==> config.mk <==
export PLATFORM = asap7
export DESIGN_NAME = program_counter_flat
export DESIGN_NICKNAME = d
export VERILOG_FILES = /design/src/rtl/program_counter_if.sv /design/src/rtl/program_counter.sv /design/src/flat_wrapper.sv
export SDC_FILE = /design/constraint.sdc
export NUM_CORES = 1
export LEC_CHECK = 0
export BUFFER_PORTS_ARGS = -buffer_cell BUFx2_ASAP7_75t_R
export CAP_MARGIN = 10
export CORE_MARGIN = 2
export CORE_UTILIZATION = 48
export CORNER = TC
export DETAILED_ROUTE_END_ITERATION = 12
export PLACE_DENSITY = 0.88
export SLEW_MARGIN = 10
export SYNTH_ARGS = -nofsm -noshare
export SYNTH_HDL_FRONTEND = slang
export SYNTH_SLANG_ARGS = --single-unit
==> constraint.sdc <==
# times in ps, capacitances in fF
create_clock -name i_clk -period 263 [get_ports i_clk]
set_clock_uncertainty 5 [all_clocks]
set_input_delay 39.45 -clock i_clk [delete_from_list [all_inputs] [get_ports i_clk]]
set_output_delay 39.45 -clock i_clk [all_outputs]
set_load 5 [all_outputs]
==> src/rtl/program_counter_if.sv <==
// Fetch-path command/stack bus between the decoder, the program counter and
// the instruction stack.
//   slave  : the program counter (consumes commands and stack read data,
//            drives the PC, stack strobes and status)
//   master : whatever drives the commands (decoder or testbench)
interface program_counter_if #(
    parameter int DATA_WIDTH = 8
);
    logic                  i_halt;
    logic                  i_stall;
    logic                  i_jump;
    logic                  i_branch;
    logic                  i_flag;
    logic                  i_call;
    logic                  i_rtrn;
    logic [DATA_WIDTH-1:0] i_target;
    logic [DATA_WIDTH-1:0] i_stack;
    logic [DATA_WIDTH-1:0] o_PC;
    logic                  o_call;
    logic                  o_rtrn;
    logic                  o_busy;
    logic                  o_halted;
    logic                  o_ovf;
    logic                  o_unf;

    modport slave (
        input  i_halt, i_stall, i_jump, i_branch, i_flag, i_call, i_rtrn,
        input  i_target, i_stack,
        output o_PC, o_call, o_rtrn, o_busy, o_halted, o_ovf, o_unf
    );

    modport master (
        output i_halt, i_stall, i_jump, i_branch, i_flag, i_call, i_rtrn,
        output i_target, i_stack,
        input  o_PC, o_call, o_rtrn, o_busy, o_halted, o_ovf, o_unf
    );
endinterface

==> src/rtl/program_counter.sv <==
// Program counter / next-address sequencer for the FRANK6000 fetch path.
// Selects the next PC (increment, jump, branch, call, return), drives the
// instruction stack push/pop strobes and tracks the stack depth so that
// overflow/underflow halt the core.
// Ports:
//   i_clk, i_rst : clock, synchronous active-high reset
//   bus (slave)  : commands, branch target, stack read data in;
//                  PC, stack strobes, busy/halted/ovf/unf status out
module program_counter #(
    parameter int DATA_WIDTH = 8,
    parameter int ADDR_WIDTH = 4
) (
    input  logic             i_clk,
    input  logic             i_rst,
    program_counter_if.slave bus
);
    typedef enum logic [1:0] {RUN, RET_WAIT, HALT} state_t;

    // Depth counter is one bit wider than the stack pointer so "full" is
    // distinguishable from "empty".
    localparam logic [ADDR_WIDTH:0] DEPTH_MAX = {1'b1, {ADDR_WIDTH{1'b0}}};

    state_t                state_q, state_d;
    logic [DATA_WIDTH-1:0] pc_q, pc_d;
    logic [ADDR_WIDTH:0]   depth_q, depth_d;
    logic                  ovf_q, ovf_d;
    logic                  unf_q, unf_d;
    logic                  busy_q, busy_d;
    logic                  halted_q, halted_d;
    logic                  call_s, rtrn_s;

    always_comb begin
        state_d = state_q;
        pc_d    = pc_q;
        depth_d = depth_q;
        ovf_d   = ovf_q;
        unf_d   = unf_q;
        call_s  = 1'b0;
        rtrn_s  = 1'b0;
        case (state_q)
            RUN: begin
                if (bus.i_halt) begin
                    state_d = HALT;
                end else if (bus.i_stall) begin
                    // hold PC, no stack traffic
                end else if (bus.i_rtrn) begin
                    if (depth_q == '0) begin
                        unf_d   = 1'b1;
                        state_d = HALT;
                    end else begin
                        rtrn_s  = 1'b1;
                        depth_d = depth_q - (ADDR_WIDTH+1)'(1);
                        state_d = RET_WAIT;
                    end
                end else if (bus.i_call) begin
                    if (depth_q == DEPTH_MAX) begin
                        ovf_d   = 1'b1;
                        state_d = HALT;
                    end else begin
                        // stack captures o_PC+1 on this same edge
                        call_s  = 1'b1;
                        depth_d = depth_q + (ADDR_WIDTH+1)'(1);
                        pc_d    = bus.i_target;
                    end
                end else if (bus.i_jump) begin
                    pc_d = bus.i_target;
                end else if (bus.i_branch && bus.i_flag) begin
                    pc_d = bus.i_target;
                end else begin
                    pc_d = pc_q + DATA_WIDTH'(1);
                end
            end
            // Stack read data is registered, so it is valid only now;
            // every command input is ignored for this one cycle.
            RET_WAIT: begin
                pc_d    = bus.i_stack;
                state_d = RUN;
            end
            HALT:    state_d = HALT;
            default: state_d = RUN;
        endcase
        busy_d   = (state_d == RET_WAIT);
        halted_d = (state_d == HALT);
    end

    always_ff @(posedge i_clk) begin
        if (i_rst) begin
            state_q  <= RUN;
            pc_q     <= '0;
            depth_q  <= '0;
            ovf_q    <= 1'b0;
            unf_q    <= 1'b0;
            busy_q   <= 1'b0;
            halted_q <= 1'b0;
        end else begin
            state_q  <= state_d;
            pc_q     <= pc_d;
            depth_q  <= depth_d;
            ovf_q    <= ovf_d;
            unf_q    <= unf_d;
            busy_q   <= busy_d;
            halted_q <= halted_d;
        end
    end

    assign bus.o_PC     = pc_q;
    assign bus.o_call   = call_s;
    assign bus.o_rtrn   = rtrn_s;
    assign bus.o_busy   = busy_q;
    assign bus.o_halted = halted_q;
    assign bus.o_ovf    = ovf_q;
    assign bus.o_unf    = unf_q;
endmodule

==> src/flat_wrapper.sv <==
// flat-port wrapper written by rule: the top's interface ports become plain ports
module program_counter_flat 
#(
    parameter int DATA_WIDTH = 8,
    parameter int ADDR_WIDTH = 4
)
  (i_clk, i_rst, bus_i_halt, bus_i_stall, bus_i_jump, bus_i_branch, bus_i_flag, bus_i_call, bus_i_rtrn, bus_i_target, bus_i_stack, bus_o_PC, bus_o_call, bus_o_rtrn, bus_o_busy, bus_o_halted, bus_o_ovf, bus_o_unf);
  program_counter_if #(.DATA_WIDTH(DATA_WIDTH)) bus_i ();
  input  logic i_clk;
  input  logic i_rst;
  input wire logic [$bits(bus_i.i_halt)-1:0] bus_i_halt;
  input wire logic [$bits(bus_i.i_stall)-1:0] bus_i_stall;
  input wire logic [$bits(bus_i.i_jump)-1:0] bus_i_jump;
  input wire logic [$bits(bus_i.i_branch)-1:0] bus_i_branch;
  input wire logic [$bits(bus_i.i_flag)-1:0] bus_i_flag;
  input wire logic [$bits(bus_i.i_call)-1:0] bus_i_call;
  input wire logic [$bits(bus_i.i_rtrn)-1:0] bus_i_rtrn;
  input wire logic [$bits(bus_i.i_target)-1:0] bus_i_target;
  input wire logic [$bits(bus_i.i_stack)-1:0] bus_i_stack;
  output wire logic [$bits(bus_i.o_PC)-1:0] bus_o_PC;
  output wire logic [$bits(bus_i.o_call)-1:0] bus_o_call;
  output wire logic [$bits(bus_i.o_rtrn)-1:0] bus_o_rtrn;
  output wire logic [$bits(bus_i.o_busy)-1:0] bus_o_busy;
  output wire logic [$bits(bus_i.o_halted)-1:0] bus_o_halted;
  output wire logic [$bits(bus_i.o_ovf)-1:0] bus_o_ovf;
  output wire logic [$bits(bus_i.o_unf)-1:0] bus_o_unf;
  assign bus_i.i_halt = bus_i_halt;
  assign bus_i.i_stall = bus_i_stall;
  assign bus_i.i_jump = bus_i_jump;
  assign bus_i.i_branch = bus_i_branch;
  assign bus_i.i_flag = bus_i_flag;
  assign bus_i.i_call = bus_i_call;
  assign bus_i.i_rtrn = bus_i_rtrn;
  assign bus_i.i_target = bus_i_target;
  assign bus_i.i_stack = bus_i_stack;
  assign bus_o_PC = bus_i.o_PC;
  assign bus_o_call = bus_i.o_call;
  assign bus_o_rtrn = bus_i.o_rtrn;
  assign bus_o_busy = bus_i.o_busy;
  assign bus_o_halted = bus_i.o_halted;
  assign bus_o_ovf = bus_i.o_ovf;
  assign bus_o_unf = bus_i.o_unf;
  program_counter #(.DATA_WIDTH(DATA_WIDTH), .ADDR_WIDTH(ADDR_WIDTH)) u_core (.i_clk(i_clk), .i_rst(i_rst), .bus(bus_i));
endmodule
=== Word level (Yosys, flattened, before mapping) ===
Cells that the tools add are included.

* Output and inout port bits: 14
* Logic and storage cells: 63
* Register bits: 19
* Input port bits: 25

* Bitwise operators: 3
* $add $sub $neg: 3
* Reductions and logical operators: 9
* Equality and inequality tests: 11
* Multiplexer cells: 30

{| class="wikitable"
|+ Operators by type and width
! operator !! number
|-
| $mux W8 || 7
|-
| $mux W5 || 4
|-
| $pmux W8 S2 || 1
|-
| $mux W2 || 6
|-
| $reduce_and A6 Y1 || 2
|-
| $mux W1 || 11
|-
| $ne A2 B2 Y1 const B || 5
|-
| $reduce_and A5 Y1 || 2
|-
| $add A8 B1 Y8 const B || 1
|-
| $add A5 B1 Y5 const B || 1
|-
| $eq A5 B5 Y1 const B || 1
|-
| $logic_not A5 Y1 || 1
|-
| $sub A5 B1 Y5 const B || 1
|-
| $eq A2 B1 Y1 const B || 2
|-
| $eq A2 B2 Y1 const B || 2
|-
| $pmux W2 S2 || 1
|-
| $reduce_bool A2 Y1 || 2
|-
| $ne A3 B3 Y1 const B || 1
|-
| $not A1 Y1 || 3
|-
| $logic_not A2 Y1 || 1
|-
| $logic_and A1 B1 Y1 || 1
|}

=== Longest topological paths before layout ===
Gate-level depths: netlist of the first run.

* Depth after elaboration: 8
* Mapped depth: 7
* Depth with buffers taken out: 7

=== Worst setup path after synthesis of the first run ===
OpenSTA, ideal clock, no wires.

* Path kind: reg-to-reg
* Start point: register u_core.depth_q[3]
* End point: register u_core.depth_q[0]
* Path slack: 8.3 ps
* Setup time: 16.9 ps
* Data required time: 241.1 ps
* Arrival time: 232.8 ps
* Stages on the path, launching flop included: 6
* Buffers on the path: 0
* Clock period less this slack: 254.7 ps
* Cells stage by stage: DFFHQNx1 AND4x2 NAND2x1 AOI22x1 XNOR2x2 AND2x2

* Word-level cells in the longest chain between the ends: 3
* Elaborated cells between the ends (all ways): 5
* Those cells by class: eq/ne: 3; reduce/logical: 2

{| class="wikitable"
|+ Ends and longest elaborated chain
! element !! line !! text
|-
| start: declaration || program_counter.sv:25 || <nowiki>logic [ADDR_WIDTH:0] depth_q, depth_d;</nowiki>
|-
| start signal: assignment || program_counter.sv:98 || <nowiki>depth_q <= depth_d;</nowiki>
|-
| $eq A5 B5 Y1 / $logic_not A5 Y1 (equally long branches) || program_counter.sv:56, program_counter.sv:47 ||
|-
| $ne A2 B2 Y1 (no source line) || -- ||
|-
| $reduce_and A6 Y1 (no source line) (*) || -- ||
|}

Every way passes the cells marked *; elsewhere a longest branch is shown, timed or not.
A chain may end at the register's enable or synchronous reset.

=== Worst setup path in the final report of the first run ===
* Start point: register u_core.depth_q[1]
* End point: output port bus_o_call

* Word-level cells in the longest chain between the ends: 7

{| class="wikitable"
|+ Ends and longest elaborated chain
! element !! line !! text
|-
| $eq A5 B5 Y1 || program_counter.sv:56 || <nowiki>if (depth_q == DEPTH_MAX) begin</nowiki>
|-
| $mux W1 || program_counter.sv:56 ||
|-
| $mux W1 || program_counter.sv:55 || <nowiki>end else if (bus.i_call) begin</nowiki>
|-
| $mux W1 || program_counter.sv:46 || <nowiki>end else if (bus.i_rtrn) begin</nowiki>
|-
| $mux W1 || program_counter.sv:44 || <nowiki>end else if (bus.i_stall) begin</nowiki>
|-
| $mux W1 || program_counter.sv:42 || <nowiki>if (bus.i_halt) begin</nowiki>
|-
| $mux W1 || program_counter.sv:40 || <nowiki>case (state_q)</nowiki>
|-
| end: declaration || flat_wrapper.sv:21 || <nowiki>output wire logic [$bits(bus_i.o_call)-1:0] bus_o_call;</nowiki>
|}

Every way passes these cells.

==> results_dict.tcl, run 1 <==
set metrics [dict create \
    drv_slew 0 \
    crit_chain "AND4x2, BUFx6f, NAND2x2, AND2x2, BUFx6f" \
    row_count 22 \
    grt-ovfl-total 0 \
    routabilityCongestion 0.523 \
    hold_viol 0 \
    portBuffers 38 \
    start_util_pct 50.1 \
    power.internal_mw 0.130 \
    nFillCells 180 \
    crit_family "simple AND/OR/NAND/NOR gates" \
    cp_max_fo 2 \
    dieArea_um2 102 \
    hp-start "bus_i_stack[1]" \
    swShare_pct 31.3 \
    r2r-start "u_core.depth_q[1]$_SDFFE_PP0P_" \
    post_drt_wl_per_cell_um 1.79 \
    insertion_delay_ps 45 \
    final_common_cell "BUFx2" \
    status "complete, but fails checks" \
    hold_path_class "primary input to flip-flop" \
    cp_slowest_cell "DFFHQNx1" \
    viasPerCell 6.20 \
    setup_viol 4 \
    cts_root_buffer "BUFx2" \
    synth_nets 173 \
    vias 1557 \
    synth_warnings 1 \
    clk_pin_slew_ps 32 \
    grt_pass1_vias 1563 \
    netlist_instances 146 \
    syn_to_final_growth_pct 35.9 \
    synth_seq_area_share_pct 27.5 \
    cp.required_ps 219 \
    synth_top_cell_area_share_pct 27.5 \
    dp_hpwl_um 370 \
    whs_path_depth 3 \
    grt_max_degree 11 \
    cap_violations 0 \
    track_usage_pct 5.23 \
    cp_data_arrival_time_ps 225 \
    cts_buffers 3 \
    min_to "u_core.bus.o_PC[1]$_SDFFE_PP0P_" \
    wl_um 449 \
    die_h_um 10.1 \
    p_clk_share_pct 21.6 \
    p_sw_mw 0.0590 \
    p_comb_share_pct 34.2 \
    antenna_cells 0 \
    period_share_pct 103 \
    mostFrequentLayoutCells "BUFx2, INVx1, BUFx3" \
    final_cell_count_no_fill 251 \
    core_area_um2 35.9 \
    syn_area_um2 18.0 \
    tightest_slew_ps 95.6 \
    clock_path_buffers 2 \
    period_minus_slack_ps 270 \
    ys_types 37 \
    worst-path-buf-inv 2 \
    drive_gt1_share_pct 56.0 \
    maxClockFrequency_ghz 3.71 \
    rsz0062_at_grt "true" \
    r2r-end "u_core.bus.o_PC[0]$_SDFFE_PP0P_" \
    r2r_cells 7 \
    grt_pass1_wl_um 691 \
    ioPinCount 39 \
    dr.pass1.iters 3 \
    seqPwrFrac_pct 44.1 \
    drc 0 \
    fin_ws_ps -6.68 \
    place_ws_ps 6.50 \
    ys_ff_latch 17 \
    critPathCaptureType "primary output" \
    irDropWorstVdd_mv 2.61 \
    drt_iter0_markers 31 \
    path_class "flip-flop to primary output" \
    worstSetupStartpointType "flip-flop" \
    dp.cells 238 \
    die_w_um 10.1 \
    violations "negative setup slack" \
    reg2reg_setup_slack_ps -2 \
    whs_ps 6.21 \
    slew_headroom_pct 70.1 \
    crit_path_max_incr_delay_ps 60 \
    clock-sinks 17 \
    synth_area_leaders "DFFHQNx1, AND2x2, OA21x2" \
    cts_tree "built" \
    final_nets 235 \
    powerDensity_mw_per_mm2 7720 \
    p_leak_nw 25.0 \
    yosys.area.top_type "DFFHQNx1" \
    syn_avg_cell_area_um2 0.123 \
    htreeDepth 1 \
    critPathMostFrequentCell "BUFx6f" \
    design_power_total_mw 0.189 \
    antenna_left 0 \
]
[power groups by stage]
stage                     registers, mW  logic [mW]  clock network, mW
after floorplan                  0.0867      0.0381                  0
after global placement           0.0869      0.0535                  0
after detailed placement         0.0870      0.0546                  0
after CTS                        0.0834      0.0643             0.0410
after global routing             0.0835      0.0669             0.0436
final                            0.0834      0.0647             0.0409
[stage by stage]
step | util (%) | setup TNS [ps] | area (µm²)
final | 68.1 | -11.8 | 24.5
after global routing | 68.1 | -38.8 | 24.5
after CTS | 67.5 | -6.51 | 24.2
after detailed placement | 63.4 | 0 | 22.8
after global placement | 63.4 | 0 | 22.8
after floorplan | - | 0 | 18.0
[sequential cells by signal, summed over array words and instances (netlist names)]
name,count
u_core.bus.o_unf,1
u_core.bus.o_PC,8
u_core.state_q,2
u_core.depth_q,5
u_core.bus.o_ovf,1
[worst max path at each step]
stage / end / depth (start not counted) / slack (ps) / start
after floorplan: u_core.depth_q[0]$_SDFFE_PP0P_ / 5 / 8 / u_core.depth_q[3]$_SDFFE_PP0P_
after global placement: u_core.depth_q[3]$_SDFFE_PP0P_ / 7 / 11 / u_core.depth_q[0]$_SDFFE_PP0P_
after detailed placement: u_core.depth_q[0]$_SDFFE_PP0P_ / 6 / 6 / bus_i_rtrn
after CTS: bus_o_call / 5 / -5 / u_core.depth_q[1]$_SDFFE_PP0P_
after global routing: bus_o_call / 5 / -12 / u_core.depth_q[0]$_SDFFE_PP0P_
final: bus_o_call / 5 / -7 / u_core.depth_q[1]$_SDFFE_PP0P_
[layer usage]
layer / GRT usage (%) / wire length, µm / share of wire [%] / vias to the layer above
M2: 10.4 / 157 / 35 / 805
M5: 2.11 / 24 / 5.3 / 0
M6: 0 / 0 / 0 / 0
M4: 1.97 / 46 / 10 / 20
M7: 0 / 0 / 0 / -
M3: 10.9 / 221 / 49 / 104
M1: - / - / - / 628
[tightest hold or removal path, cell delays in order]
cell	delay, ps
BUFx2	16
AOI21x1	11
AOI21x1	9
[cell usage after synthesis]
library cell  instances
AO221x1               1
XOR2x2                1
AOI21x1               4
OR3x1                 4
AO22x2                1
NOR2x1                5
AND4x1                2
AOI22x1               1
NAND3x2               1
OR4x2                 1
INVx1                22
AO21x1                2
XNOR2x2               2
AOI211x1              2
OA21x2               10
XNOR2x1               1
AO22x1                2
AO221x2               2
INVx2                 2
OR5x1                 1
AO32x1                3
OR2x2                 3
OAI21x1               5
AO211x2               1
OA211x2               6
BUFx6f                4
DFFHQNx1             17
OR4x1                 3
NAND2x1              10
OAI22x1               1
AND3x1                5
FAx1                  2
BUFx3                 1
AND2x2               12
AND5x1                2
NOR3x1                1
AND4x2                3
[layout make-up]
| type | instances | area [µm²] | area share (%) |
|---|---|---|---|
| clock buffers | 4 | 0.292 | 1.19 |
| inverters | 24 | 1.09 | 4.47 |
| multi-input cells | 100 | 11.5 | 47.2 |
| flip-flops and latches | 17 | 4.96 | 20.3 |
| well taps | 44 | 1.28 | 5.24 |
| repair buffers | 62 | 5.29 | 21.6 |
[cell families (layout without fill, tap and decap cells)]
kind of cell               after synthesis  count (layout)  share of synthesized area [%]
and+or+nand+nor                         53              53                           28.8
AOI/OAI and AO/OA                       41              41                           28.0
buffers and inverters                   29              90                           9.72
DFF                                     17              17                           27.5
xor gates and xnor gates                 4               4                           3.64
adders and majority gates                2               2                           2.27
[what timing repair did]
| item | CTS | global route |
|---|---|---|
| pin swaps | 2 | 6 |
| gates resized for setup | 15 | 2 |
| setup buffers | 6 | 2 |
| endpoints found under the setup margin | 2 | 9 |
| hold buffers | 1 | 0 |
| endpoints found under the hold margin | 2 | 0 |
Note: power is estimated with default switching activity, not from simulation.
==> inputs of run 2 (changes only) <==
--- a/config.mk
+++ b/config.mk
@@ -10,6 +10,7 @@
 export CORE_MARGIN = 2
 export CORE_UTILIZATION = 48
 export CORNER = TC
+export CTS_BUF_LIST = BUFx8_ASAP7_75t_R BUFx16f_ASAP7_75t_R
 export DETAILED_ROUTE_END_ITERATION = 12
 export PLACE_DENSITY = 0.88
 export SLEW_MARGIN = 10
==> run 2 against run 1 <==
  * The run still ends with negative setup slack unresolved
  * Maximum frequency up 1.8%
  * Combinational power down 0.9%
  * Sequential share of layout area down 0.072 points
  * Register-to-register slack about the same
  * Via count up 0.96%
  * Die area unchanged
  * Design area up 0.36%
  * Clock power up 61%
  * Power up 14%
  * Non-clock buffer count down 3
  * Flip-flop and latch count unchanged
  * Critical path type unchanged
  * Critical endpoint unchanged
==> results_dict.tcl, run 2 (synthesis results as in run 1) <==
set metrics [dict create \
    final_area_um2 24.6 \
    cap_violations 0 \
    row_count 22 \
    htreeDepth 1 \
    cts_buffers 3 \
    antenna_cells 0 \
    worst-path-buf-inv 2 \
    top_usage_layer "M3" \
    r2r-end "u_core.bus.o_PC[0]$_SDFFE_PP0P_" \
    track_usage_pct 5.15 \
    design_power_total_mw 0.215 \
    period_minus_slack_ps 265 \
    m2_usage_pct 10.3 \
    powerDensity_mw_per_mm2 8750 \
    p_sw_mw 0.0604 \
    violations "negative setup slack" \
    cts_tree "built" \
    maxClockFrequency_ghz 3.77 \
    viasPerCell 6.34 \
    r2r-start "u_core.depth_q[3]$_SDFFE_PP0P_" \
    clk_pin_slew_ps 15 \
    antenna_left 0 \
    mostFrequentLayoutCells "BUFx2, INVx1, DFFHQNx1" \
    cp_max_fo 2 \
    clock-sinks 17 \
    hp-start "i_rst" \
    p_comb_share_pct 29.9 \
    die_h_um 10.1 \
    critPathMostFrequentCell "BUFx6f" \
    syn_to_final_growth_pct 36.4 \
    start_util_pct 50.1 \
    p_leak_nw 25.3 \
    r2r_cells 7 \
    holdBufCountCts 0 \
    power.internal_mw 0.154 \
    cp_num_cells 5 \
    crit_chain "AND4x2, BUFx6f, NAND2x2, AND2x2, BUFx6f" \
    dp.cells 238 \
    hold_path_class "primary input to flip-flop" \
    nFillCells 172 \
    post_drt_wl_per_cell_um 1.82 \
    status "complete, but fails checks" \
    hold_viol 0 \
    final_cell_count_no_fill 248 \
    min_to "u_core.bus.o_PC[4]$_SDFFE_PP0P_" \
    cp_slowest_cell "DFFHQNx1" \
    drc 0 \
    fin_ws_ps -1.98 \
    drt_iter0_markers 18 \
    portBuffers 38 \
    final_common_cell "BUFx2" \
    globalRoutem4Util_pct 2.21 \
    period_share_pct 101 \
    swShare_pct 28.1 \
    grt_max_degree 11 \
    cp.required_ps 219 \
    path_class "flip-flop to primary output" \
    grt-ovfl-total 0 \
    reg2reg_setup_slack_ps -0.8 \
    p_clk_share_pct 30.7 \
    place_area_um2 22.8 \
    cts_root_buffer "BUFx8" \
    irDropWorstVdd_mv 3.58 \
    ioPinCount 39 \
    grt_pass1_vias 1551 \
    cp_data_arrival_time_ps 221 \
    worstSetupStartpointType "flip-flop" \
    drv_slew 0 \
    dp_hpwl_um 370 \
    rsz0062_at_grt "true" \
    seqPwrFrac_pct 39.4 \
    critPathCaptureType "primary output" \
    clock_path_buffers 2 \
    crit_path_max_incr_delay_ps 55 \
    crit_family "simple AND/OR/NAND/NOR gates" \
    tightest_slew_ps 96.0 \
    final_nets 232 \
    core_area_um2 35.9 \
    drive_gt1_share_pct 54.9 \
    insertion_delay_ps 44 \
    dr.pass1.iters 3 \
    slew_headroom_pct 70.0 \
    wl_um 452 \
    whs_path_depth 2 \
    setup_viol 2 \
    routabilityCongestion 0.523 \
    grt_pass1_wl_um 685 \
    largest_reg_flops 8 \
    gr-usage-m3_pct 10.6 \
    dieArea_um2 102 \
    vias 1572 \
    die_w_um 10.1 \
]
run 2: worst max-delay path by stage:
stage                                   startpoint                        endpoint  slack (ps)
floorplan           u_core.depth_q[3]$_SDFFE_PP0P_  u_core.depth_q[0]$_SDFFE_PP0P_           8
global placement    u_core.depth_q[0]$_SDFFE_PP0P_  u_core.depth_q[3]$_SDFFE_PP0P_          11
detailed placement                      bus_i_rtrn  u_core.depth_q[0]$_SDFFE_PP0P_           6
CTS                 u_core.depth_q[0]$_SDFFE_PP0P_                      bus_o_rtrn          -4
global route        u_core.depth_q[3]$_SDFFE_PP0P_                      bus_o_call          -6
finish              u_core.depth_q[3]$_SDFFE_PP0P_                      bus_o_call          -2
run 2: per-stage QoR:
step           utilization, %  setup TNS [ps]  worst slack, ps  hold WS, ps
6_report                 68.3           -2.78            -1.98         3.50
5_1_grt                  68.3           -17.5            -6.14         4.57
4_1_cts                  66.2           -3.65            -3.65         3.17
3_5_place_dp             63.4               0             6.50         48.4
3_3_place_gp             63.4               0             10.7         48.3
2_1_floorplan               -               0             8.27         29.2
run 2: power groups by stage:
stage	Sequential, mW	Clock (mW)	Combinational (mW)
floorplan	0.0867	0	0.0381
global placement	0.0869	0	0.0535
detailed placement	0.0870	0	0.0546
CTS	0.0846	0.0663	0.0580
global route	0.0846	0.0686	0.0663
finish	0.0846	0.0660	0.0641
run 2: layout make-up:
cell class | count | area [µm²] | area share (%)
clock buffer | 3 | 0.525 | 2.14
clock inverter | 1 | 0.0437 | 0.178
inverter | 24 | 1.09 | 4.45
multi-input combinational | 100 | 11.5 | 47.0
sequential | 17 | 4.96 | 20.2
tap | 44 | 1.28 | 5.23
timing repair buffer | 59 | 5.10 | 20.8
run 2: what timing repair did:
action / 4_1_cts / 5_1_grt
setup buffers: 3 / 3
setup endpoints to repair: 2 / 8
gates cloned: 0 / 0
resized for setup: 7 / 12
pin swaps: 2 / 5
run 2: layer usage:
layer,part of all wire [%],routed length (µm),up-vias
M5,5.8,26,0
M4,10,47,20
M1,-,-,622
M2,36,161,824
M6,0,0,0
M7,0,0,-
M3,48,217,106
==> inputs of run 3 (changes only) <==
--- a/config.mk
+++ b/config.mk
@@ -8,11 +8,13 @@
 export BUFFER_PORTS_ARGS = -buffer_cell BUFx2_ASAP7_75t_R
 export CAP_MARGIN = 10
 export CORE_MARGIN = 2
-export CORE_UTILIZATION = 48
+export CORE_UTILIZATION = 54
 export CORNER = TC
 export CTS_BUF_LIST = BUFx8_ASAP7_75t_R BUFx16f_ASAP7_75t_R
 export DETAILED_ROUTE_END_ITERATION = 12
-export PLACE_DENSITY = 0.88
+export HOLD_SLACK_MARGIN = 5.0
+export PLACE_DENSITY = 0.92
+export RECOVER_POWER = 25
 export SLEW_MARGIN = 10
 export SYNTH_ARGS = -nofsm -noshare
 export SYNTH_HDL_FRONTEND = slang
==> constraint.sdc (replaced) <==
# times in ps, capacitances in fF
create_clock -name i_clk -period 315 [get_ports i_clk]
set_clock_uncertainty 5 [all_clocks]
set_input_delay 47.25 -clock i_clk [delete_from_list [all_inputs] [get_ports i_clk]]
set_output_delay 47.25 -clock i_clk [all_outputs]
set_load 5 [all_outputs]
==> run 3 against run 2 <==
  * The flow now finishes without violations
  * Sequential power fell by 15%
  * Critical path depth fell by 1
  * Non-clock buffer count fell by 19
  * Clock power fell by 16%
  * Die area fell by 6.8%
  * Utilization rose by 3.6 points
  * Flip-flop and latch count did not move
  * Via count fell by 4.9%
  * Power fell by 22%
  * First-iteration DRC count rose by 11%
  * Critical endpoint is now bus_o_rtrn
  * Largest power group unchanged
==> results_dict.tcl, run 3 (synthesis results as in run 1) <==
set metrics [dict create \
    dr.pass1.iters 4 \
    largest_reg_flops 8 \
    routabilityCongestion 0.500 \
    cp.required_ps 263 \
    die_w_um 9.77 \
    cts_buffers 3 \
    wl_m3_um 203 \
    clock-sinks 17 \
    viasPerCell 6.64 \
    core_area_um2 30.6 \
    grt_pass1_wl_um 694 \
    worstSetupStartpointType "flip-flop" \
    p_comb_share_pct 24.2 \
    grt_max_degree 16 \
    cts_setup_buffers 0 \
    post_drt_wl_per_cell_um 1.92 \
    wl_um 431 \
    cts_tree "built" \
    design_power_total_mw 0.168 \
    cp_data_arrival_time_ps 248 \
    final_cell_count_no_fill 225 \
    start_util_pct 58.8 \
    slew_headroom_pct 70.9 \
    period_minus_slack_ps 300 \
    dp.cells 221 \
    dieArea_um2 95.5 \
    drt_iter0_markers 20 \
    p_sw_mw 0.0475 \
    cap_violations 0 \
    status "finished, final reports clean" \
    swShare_pct 28.3 \
    syn_to_final_growth_pct 22.4 \
    clock_path_buffers 2 \
    irDropWorstVdd_mv 5.83 \
    critPathCaptureType "primary output" \
    power.internal_mw 0.121 \
    vias 1495 \
    period_share_pct 95.2 \
    portBuffers 38 \
    antenna_left 0 \
    tightest_slew_ps 93.2 \
    cts_resized 0 \
    rsz0062_at_grt "false" \
    ioPinCount 39 \
    grt-ovfl-total 0 \
    nFillCells 173 \
    path_class "flip-flop to primary output" \
    die_h_um 9.77 \
    powerDensity_mw_per_mm2 7630 \
    drc 0 \
    p_leak_nw 20.1 \
    p_clk_share_pct 32.9 \
    maxClockFrequency_ghz 3.34 \
    insertion_delay_ps 44 \
    hold_viol 0 \
    htreeDepth 1 \
    antenna_cells 0 \
    hold_path_class "primary input to flip-flop" \
    grt_pass1_vias 1428 \
    fin_setup_tns_ps 0 \
    setup_viol 0 \
    drv_slew 0 \
    wl_m2_um 148 \
    drive_gt1_share_pct 48.1 \
    cts_root_buffer "BUFx8" \
    dp_hpwl_um 343 \
    final_common_cell "BUFx2" \
    holdBufCountCts 0 \
    cp_max_fo 5 \
    track_usage_pct 5.45 \
    mostFrequentLayoutCells "BUFx2, INVx1, DFFHQNx1" \
    row_count 20 \
    dr_wl_m4_um 63 \
    final_nets 213 \
    seqPwrFrac_pct 42.8 \
    clk_pin_slew_ps 14 \
]
==> run 3: cell count changes in the layout (fill, tap and decap cells not counted) <==
cell / change
NAND2x1: +3
AO21x2: -1
AND2x2: +1
NAND2x2: -3
AND2x4: -1
BUFx3: -13
BUFx2: +2
AO21x1: +1
BUFx6f: -8
==> run 3: power groups by stage <==
stage / Clock [mW] / Combinational [mW] / Sequential, mW
floorplan: 0 / 0.0318 / 0.0724
global placement: 0 / 0.0396 / 0.0737
detailed placement: 0 / 0.0404 / 0.0738
CTS: 0.0557 / 0.0407 / 0.0719
global route: 0.0576 / 0.0425 / 0.0721
finish: 0.0554 / 0.0407 / 0.0720
==> run 3: final timing paths <==
check	startpoint	cells after the start	slack [ps]	end
worst max-delay path	u_core.depth_q[3]$_SDFFE_PP0P_	4	15	bus_o_rtrn
worst min-delay path	i_rst	2	11	u_core.bus.o_PC[4]$_SDFFE_PP0P_
worst max register to register	u_core.depth_q[3]$_SDFFE_PP0P_	5	36	u_core.bus.o_PC[2]$_SDFFE_PP0P_
worst min register to register	u_core.bus.o_unf$_SDFFE_PP0P_	1	49	u_core.bus.o_unf$_SDFFE_PP0P_
==> run 3: per-layer routing <==
metal	GRT usage [%]	share of wire (%)	up-vias
M1	-	-	585
M2	11.8	34	753
M3	10.4	47	136
M4	2.56	15	21
M5	1.76	3.5	0
M6	0	0	0
M7	0	0	-
==> run 3: cell type report <==
class | count | area, µm² | area share, %
clock buffer | 3 | 0.525 | 2.38
sequential | 17 | 4.96 | 22.5
inverter | 24 | 1.08 | 4.90
tap | 40 | 1.17 | 5.29
timing repair buffer | 40 | 2.95 | 13.4
multi-input combinational | 100 | 11.3 | 51.3
clock inverter | 1 | 0.0583 | 0.265
==> run 3: worst max-delay path, cell delays in order (launching register included) <==
cell	delay, ps
DFFHQNx1	69
AND4x2	55
NAND2x1	23
AND2x2	28
BUFx2	27
==> run 3: through the flow <==
step                setup slack, ps  hold slack [ps]  utilization, %  instance area, µm²
CTS                            15.2             10.9            72.0                22.0
global placement               44.1             48.1            70.0                21.4
detailed placement             39.0             48.7            70.0                21.4
global route                   9.52             11.5            72.0                22.0
floorplan                      60.3             37.0               -                18.0
finish                         15.2             11.1            72.0                22.0
